**config.mk**
```make
export PLATFORM = ihp-sg13g2
export DESIGN_NAME = score_scan_ctrl
export DESIGN_NICKNAME = d
export VERILOG_FILES = /design/src/rtl/score_scan_ctrl.sv
export SDC_FILE = /design/constraint.sdc
export NUM_CORES = 1
export LEC_CHECK = 0
export ABC_AREA = 1
export BUFFER_PORTS_ARGS = -buffer_cell sg13g2_buf_2
export CELL_PAD_IN_SITES_DETAIL_PLACEMENT = 0
export CELL_PAD_IN_SITES_GLOBAL_PLACEMENT = 2
export CORE_UTILIZATION = 30
export DETAILED_ROUTE_END_ITERATION = 8
export GPL_TIMING_DRIVEN = 1
export PLACE_DENSITY_LB_ADDON = 0.1
export SYNTH_ARGS = -nofsm -noshare
export SYNTH_HDL_FRONTEND = slang
export SYNTH_SLANG_ARGS = --single-unit
```
**constraint.sdc**
```tcl
create_clock -name clk -period 3.3 [get_ports clk]
set_input_delay 0.165 -clock clk [delete_from_list [all_inputs] [get_ports clk]]
set_output_delay 0.165 -clock clk [all_outputs]
set_load 0.005 [all_outputs]
```
**src/rtl/score_scan_ctrl.sv**
```systemverilog
// score_scan_ctrl: BCD score accumulator with multi-cycle digit-serial add and a multiplexed 4-digit display scan.
module score_scan_ctrl #(
  parameter int SCAN_DIV = 50000
) (
  input  logic        clk,
  input  logic        rst,
  input  logic        add_valid,
  input  logic [7:0]  add_val,
  output logic        add_ready,
  input  logic        clear,
  output logic [15:0] score,
  output logic        sat,
  output logic [3:0]  an,
  output logic        dig_a,
  output logic        dig_b,
  output logic        dig_c,
  output logic        dig_d
);
  localparam int PW = (SCAN_DIV > 2) ? $clog2(SCAN_DIV) : 1;
  typedef enum logic [2:0] {ADD0 = 3'd0, ADD1 = 3'd1, ADD2 = 3'd2, ADD3 = 3'd3, IDLE = 3'd4} state_t;
  state_t          state_q, state_d;
  logic [15:0]     score_q, score_d, shadow_q, shadow_d;
  logic [7:0]      val_q, val_d;
  logic            carry_q, carry_d, sat_q, sat_d, rdy_q;
  logic [PW-1:0]   presc_q, presc_d;
  logic [1:0]      slot_q, slot_d, idx;
  logic [3:0]      dsel, addend;
  logic [4:0]      sum, sum_adj;
  logic            accept, wrap, blank;
  // ADDn states share one digit adder; the low state bits select the digit
  always_comb begin
    add_ready = rdy_q && state_q == IDLE && !clear;
    accept    = add_valid && add_ready;
    idx       = state_q[1:0];
    dsel      = score_q[{idx, 2'b00} +: 4];
    addend    = idx == 2'd0 ? val_q[3:0] : idx == 2'd1 ? val_q[7:4] : 4'd0;
    sum       = {1'b0, dsel} + {1'b0, addend} + {4'd0, carry_q};
    sum_adj   = sum - 5'd10;
    state_d   = state_q;
    score_d   = score_q;
    sat_d     = sat_q;
    val_d     = val_q;
    carry_d   = carry_q;
    if (clear) begin
      state_d = IDLE;
      score_d = 16'h0000;
      sat_d   = 1'b0;
      carry_d = 1'b0;
    end else if (state_q == IDLE) begin
      if (accept) begin
        state_d = ADD0;
        val_d   = {add_val[7:4] > 4'd9 ? 4'd9 : add_val[7:4], add_val[3:0] > 4'd9 ? 4'd9 : add_val[3:0]};
        carry_d = 1'b0;
      end
    end else begin
      state_d = state_q == ADD3 ? IDLE : state_t'(state_q + 3'd1);
      carry_d = sum > 5'd9;
      if (!sat_q) begin
        if (state_q == ADD3 && sum > 5'd9) begin
          score_d = 16'h9999;
          sat_d   = 1'b1;
        end else begin
          score_d[{idx, 2'b00} +: 4] = sum > 5'd9 ? sum_adj[3:0] : sum[3:0];
        end
      end
    end
  end
  // Shadow refreshes on entry to the units slot so a whole scan frame shows one settled score
  always_comb begin
    wrap     = presc_q == PW'(SCAN_DIV - 1);
    presc_d  = wrap ? '0 : presc_q + 1'b1;
    slot_d   = wrap ? slot_q + 2'd1 : slot_q;
    shadow_d = (wrap && slot_q == 2'd3 && state_q == IDLE) ? score_q : shadow_q;
    blank    = slot_q == 2'd1 ? shadow_q[15:4] == 12'd0 :
               slot_q == 2'd2 ? shadow_q[15:8] == 8'd0 :
               slot_q == 2'd3 ? shadow_q[15:12] == 4'd0 : 1'b0;
    an       = (presc_q == '0 || blank) ? 4'hF : ~(4'b0001 << slot_q);
    {dig_a, dig_b, dig_c, dig_d} = shadow_q[{slot_q, 2'b00} +: 4];
    score    = score_q;
    sat      = sat_q;
  end
  always_ff @(posedge clk or posedge rst) begin
    if (rst) begin
      state_q  <= IDLE;
      score_q  <= '0;
      sat_q    <= 1'b0;
      val_q    <= '0;
      carry_q  <= 1'b0;
      rdy_q    <= 1'b0;
      shadow_q <= '0;
      presc_q  <= '0;
      slot_q   <= '0;
    end else begin
      state_q  <= state_d;
      score_q  <= score_d;
      sat_q    <= sat_d;
      val_q    <= val_d;
      carry_q  <= carry_d;
      rdy_q    <= 1'b1;
      shadow_q <= shadow_d;
      presc_q  <= presc_d;
      slot_q   <= slot_d;
    end
  end
endmodule

```
==> impl_metrics.csv, run 1 <==
group,metric,value,unit
synth,yosys.area_share.simple,25.4,%
sta,setup_viol,0,
worst_setup_path,critPathKind,"flop to flop",
worst_setup_path,worst_r2r_path_depth,18,
drt,dr.pass1.iters,5,
drt,vias,2711,
place,dpl-instance-area,6360,um^2
min_path,hold_end,"state_q[2]",
sta,hold_violations,0,
worst_setup_path,crit_path_start_kind,"flop",
cts,post-cts-setup-buffers,0,
synth,synth_warnings,1,
final_layout,stdcell_area,7110,um^2
floorplanning,design.core.area,19100,um^2
pwr,p_int,2.20,mW
pwr,seq_power_share,42.1,%
drt,wl_metal2,6340,um
sta,maxSlewHeadroom,88.9,%
cts,clkSlewWorstSetupHoldPaths,0.03,ns
grt,grt_use_total,5.62,%
worst_setup_path,reg2reg_slack,1.24,ns
sta,finalCriticalPeriod,2.06,ns
cts,cts_hold_buf,0,
synth,syn_inst,388,
synth,syn_nets,400,
sta,clock_skew,0.00357,ns
pwr,pwr-share-clk,32.8,%
worst_setup_path,worstReg2RegEnd,"score[6]",
floorplanning,die-area,31000,um^2
drt,wl_metal3,5770,um
cts,cts_buffer_depth,2,
worst_setup_path,crit_arrival,2.24,ns
drt,viasPerCell,6.01,
synth,ys_seq_elements,64,
min_path,worstHoldStart,"clear",
synth,synth_top_area_cell,"dfrbpq_1",
worst_setup_path,critical_path_peak_fanout,8,
drt,topRoutingLayerUsed,"Metal4",
floorplanning,rows,36,
sta,drv_fanout,1,
sta,fin_tns_setup,0,ns
synth,synth.distinct_cells,26,
cts,cts_root_buf,"buf_8",
cts,cts.sinks,64,
place,place_congestion,0.481,
floorplanning,die_h,176,um
final_layout,fin_nets,465,
pwr,power.density,429,nW/um^2
sta,finalWorstSetupSlack,1.24,ns
pwr,p_comb_share,25.2,%
cts,tritoncts,"done",
synth,synth_commonest_cells,"95 x nand2_1, 64 x dfrbpq_1, 42 x inv_1, 31 x nor2_1, 21 x o21ai_1",
run_status,status,"finished with violations",
synth,synthMuxAreaShare,3.95,%
final_layout,drive_above_1_share,17.5,%
grt,grt_max_degree,17,
drt,routedWlPerCell,27.5,um
synth,yosysMostFrequentCell,"nand2_1",
sta,drv_slew,0,
pwr,swShare,27.9,%
worst_setup_path,cp-end-kind,"flop",
worst_setup_path,crit_required,3.47,ns
floorplanning,tap_cells,0,
min_path,min_path_cells,2,
cts,cts_resized,0,
cts,htreeDepth,4,
final_layout,fin_cells,451,
final_layout,multi_input_area,2480,um^2
floorplanning,dieWidth,176,um
grt,grt_pass1_wl,19100,um
place,dp_cells,434,
sta,layout_worst_path_cycle_share,62.5,%
drt,wl,12400,um
sta,hold_ws,0.0323,ns
drt,drt_iter0_markers,95,
synth,synth_compound_area_share,8.34,%
drt,wl_metal4,267,um
final_layout,area_growth,19.0,%
grt,overflow,0,
synth,synth_top_area_share,52.5,%
synth,synth_xor_area_share,3.89,%
run,maxCapViolCount,0,
place,dp_hpwl,9820,um
synth,netlist_area,5980,um^2
drt,drc,0,
run_status,violations,"max-fanout violations",
synth,avgSynthCellArea,15.4,um^2
drt,ant_nets,0,
pwr,netSwitchingPower,849,uW
synth,synth_ff_type,"dfrbpq_1",
final_layout,antenna_cells,0,
final_layout,fillCellCount,1225,
sta,rsz0062_at_grt,"no",
grt,grt_antenna_before_repair,0,
pwr,power,3.05,mW
floorplanning,initial_core_util,31.2,%
floorplanning,io_pins,38,
final_layout,post-route-util,37.2,%
pwr,power_leakage,793,nW
grt,grt_pass1_vias,2857,
cts,cts_buffers,17,
synth,ys_top_cells_by_area,"dfrbpq_1 52%, nand2_1 12%, mux2_1 3.9%, inv_1 3.8%, nor2_1 3.8%",
place,dp_slack,1.25,ns
synth,synth_comb_area_leader,"simple AND/OR/NAND/NOR gates",
place,numPortBuffers,37,
sta,worstMarginPinSlew,0.277,ns
min_path,hold_path_class,"input pin to flop",
worst_setup_path,r2r-start,"state_q[0]",
synth,seq_area_frac_synth,52.5,%
pwr,vdd_ir_drop_max,0.0128,V
sta,max_freq,485,MHz
final_layout,seq_area,3140,um^2
cts,clk_latency,0.29,ns
[area by class of cell]
cell class                 count  area share, %
timing repair buffer          51           6.15
inverter                      50           4.18
multi-input combinational    268           34.9
sequential                    64           44.1
tie                            1          0.102
clock buffer                  17           10.5
[worst max path at each step]
| stage | slack (ns) | startpoint | cells after the start | endpoint |
|---|---|---|---|---|
| 2_1_floorplan | 1.69 | presc_q[0] | 22 | presc_q[15] |
| 3_3_place_gp | 1.24 | state_q[0] | 17 | score[5] |
| 3_5_place_dp | 1.25 | state_q[0] | 18 | score[5] |
| 4_1_cts | 1.23 | state_q[0] | 18 | score[5] |
| 5_1_grt | 0.98 | state_q[0] | 18 | score[5] |
| 6_report | 1.24 | state_q[0] | 18 | score[6] |
[cell usage in the layout (no fill, tap or decap)]
cell type,n
tiehi,1
nor2_1,31
a22oi_1,15
nand2b_1,7
or2_1,1
buf_8,1
inv_2,5
nand4_1,3
xor2_1,2
inv_1,42
mux2_1,13
nand2_1,95
nor2b_2,1
nor2_2,4
buf_16,16
nor2b_1,2
nor4_1,6
buf_1,14
and2_1,1
dfrbpq_1,64
nand3_1,14
xnor2_1,14
inv_4,3
a21oi_1,16
nand2_2,12
nor3_1,10
o21ai_1,21
buf_2,37
[worst max-delay path, cell delays in order (launching register included)]
cell      delay, ns
dfrbpq_1       0.24
nor2_2         0.15
buf_1          0.19
a22oi_1        0.13
nand2_1        0.08
a21oi_1        0.13
o21ai_1        0.16
nand2_1        0.11
nand2_2        0.05
nand2_1        0.06
nand2_2        0.04
nand2_2        0.07
nand2_2        0.06
nand2_2        0.10
nand3_1        0.08
nand2_2        0.14
inv_4          0.06
nand2_1        0.07
nand2_1        0.04
[flip-flops by register name, summed over array words and instances, names as in the netlist]
name and cells:
state_q 3, val_q 8, shadow_q 16, rdy_q 1, presc_q 16, carry_q 1, slot_q 2, score 16
sat 1
[logic make-up (layout without fill, tap and decap cells)]
kind of cell / after synthesis / after routing
AOI/OAI and AO/OA: 52 / 52
other: 1 / 1
DFF: 64 / 64
xor gates and xnor gates: 16 / 16
and+or+nand+nor: 187 / 187
buffers and inverters: 55 / 118
muxes: 13 / 13
[metal layers]
metal	up-vias	GRT usage (%)
Metal5	-	0
Metal4	0	0
Metal1	1438	-
Metal2	1246	13.3
Metal3	27	9.54
[power by group through the flow]
stage | clock, mW | combinational [mW] | sequential [mW]
5_1_grt | 1.05 | 0.863 | 1.30
4_1_cts | 1.02 | 0.772 | 1.29
3_5_place_dp | 0 | 0.769 | 1.30
3_3_place_gp | 0 | 0.786 | 1.30
2_1_floorplan | 0 | 0.547 | 1.26
6_report | 0.998 | 0.767 | 1.28
Note: power is estimated with default switching activity, not from simulation.
==> run 2, diff against run 1 <==
==> constraint.sdc (replaced) <==
create_clock -name clk -period 1.9 [get_ports clk]
set_input_delay 0.095 -clock clk [delete_from_list [all_inputs] [get_ports clk]]
set_output_delay 0.095 -clock clk [all_outputs]
set_load 0.005 [all_outputs]
==> impl_metrics.csv, run 2 (same netlist as run 1, synthesis figures left out) <==
group,metric,value,unit
final_layout,mostFrequentLayoutCell,"nand2_1",
place,dpl-instance-area,6540,um^2
pwr,swShare,28.6,%
place,numPortBuffers,37,
run_status,violations,"max-fanout violations",
min_path,hold_path_class,"input pin to flop",
cts,clk_latency,0.30,ns
drt,drc,0,
drt,drt_iter0_markers,62,
floorplanning,tap_cells,0,
pwr,netSwitchingPower,1.61,mW
final_layout,stdcell_area,7670,um^2
drt,routedWlPerCell,26.4,um
sta,drv_slew,0,
grt,grt_use_total,5.97,%
cts,cts_buffers,17,
pwr,p_comb_share,29.5,%
floorplanning,rows,36,
floorplanning,io_pins,38,
sta,worstMarginPinSlew,0.251,ns
grt,grt_pass1_vias,3039,
worst_setup_path,cp-end-kind,"flop",
drt,vias,2848,
drt,ant_nets,0,
sta,maxSlewHeadroom,90.0,%
grt,grt_pass1_wl,20000,um
sta,finalCriticalPeriod,1.80,ns
floorplanning,dieWidth,176,um
grt,grt_antenna_before_repair,0,
cts,htreeDepth,4,
final_layout,fin_nets,510,
cts,cts_buffer_depth,2,
pwr,power_leakage,756,nW
sta,fin_tns_setup,0,ns
sta,layout_worst_path_cycle_share,95.0,%
drt,dr.pass1.iters,4,
sta,finalWorstSetupSlack,0.0950,ns
run,maxCapViolCount,0,
pwr,p_int,4.02,mW
worst_setup_path,crit_arrival,1.99,ns
sta,clock_skew,0.0123,ns
cts,cts.sinks,64,
pwr,seq_power_share,39.5,%
sta,drv_fanout,1,
floorplanning,die-area,31000,um^2
sta,hold_violations,0,
final_layout,area_growth,28.3,%
place,dp_hpwl,10200,um
final_layout,antenna_cells,0,
drt,viasPerCell,5.74,
floorplanning,design.core.area,19100,um^2
drt,wl,13100,um
place,dp_slack,-0.127,ns
pwr,pwr-share-clk,31.0,%
cts,clkSlewWorstSetupHoldPaths,0.03,ns
pwr,vdd_ir_drop_max,0.0528,V
sta,rsz0062_at_grt,"yes",
worst_setup_path,critical_path_peak_fanout,7,
final_layout,drive_above_1_share,24.0,%
floorplanning,die_h,176,um
pwr,power,5.63,mW
worst_setup_path,crit_required,2.08,ns
grt,grt_max_degree,17,
final_layout,final_cell_mix,"69 x nand2_1, 61 x dfrbpq_1, 46 x buf_1",
pwr,power.density,735,nW/um^2
sta,max_freq,554,MHz
sta,setup_viol,0,
final_layout,post-route-util,40.1,%
place,place_congestion,0.484,
cts,cts_root_buf,"buf_8",
floorplanning,initial_core_util,31.2,%
worst_setup_path,critPathKind,"flop to flop",
run_status,status,"finished with violations",
grt,overflow,0,
worst_setup_path,crit_path_start_kind,"flop",
cts,tritoncts,"done",
run 2: cell count changes in the layout (fill, tap and decap cells not counted), sizes merged:
cell,change
buf,+37
dlygate4sd3,+8
run 2: through the flow:
stage / hold slack [ns] / cells
4_1_cts: 0.000429 / 484
6_report: 0.0235 / 496
3_3_place_gp: 0.250 / 458
2_1_floorplan: 0.214 / 388
3_5_place_dp: 0.257 / 458
5_1_grt: 0.00561 / 496
run 2: critical path, cell delays in order (launching register included):
cell and delay [ns]:
dfrbpq_2 0.22, buf_1 0.11, nand2_2 0.08, o21ai_1 0.10, nor2_1 0.07, xnor2_1 0.11
o21ai_1 0.14, nand2_1 0.11, nand2_2 0.06, nand2_2 0.05, nand2_2 0.04, nand2_2 0.05
nand2_2 0.07, nand2_2 0.10, nand3_1 0.08, nand2_2 0.13, inv_4 0.07, nand2_2 0.05
nand2_2 0.03
run 2: final timing paths:
check	cells past startpoint	end	slack (ns)	from
max in group asynchronous	4	sat	1.16	rst
min in group asynchronous	2	presc_q[8]	0.17	rst
worst max-delay path	18	score[5]	0.1	state_q[0]
worst max register to register	18	score[5]	0.1	state_q[0]
worst min register to register	1	presc_q[0]	0.25	presc_q[0]
worst min-delay path	3	val_q[7]	0.02	add_val[7]
run 2: cell type report:
| cell class | count | area, um^2 |
|---|---|---|
| Fill cell | 1242 | 11500 |
| Timing Repair Buffer | 96 | 860 |
| Clock buffer | 17 | 749 |
| Sequential cell | 64 | 3140 |
| Multi-Input combinational cell | 268 | 2610 |
| Inverter | 50 | 301 |
| Tie cell | 1 | 7.26 |
run 2: repair_timing:
item | 4_1_cts | 5_1_grt
cloned | 0 | 0
hold buffers | 4 | 4
setup endpoints to repair | 16 | 18
resized for setup | 2 | 35
endpoints found under the hold margin | 4 | 4
setup buffers | 5 | 8
pin swaps | 2 | 13
run 2: power groups by stage:
stage               combinational (mW)  clock [mW]  sequential, mW
global placement                  1.46           0            2.25
finish                            1.66        1.75            2.22
detailed placement                1.44           0            2.25
global route                      1.82        1.84            2.25
floorplan                        0.950           0            2.19
CTS                               1.51        1.77            2.23
run 2: layer usage:
layer / up-vias / track usage (%) / wire length [um]
Metal2: 1297 / 14.3 / 6940
Metal3: 24 / 9.97 / 6040
Metal4: 0 / 0.0874 / 105
Metal1: 1527 / - / -
Metal5: - / 0 / 0
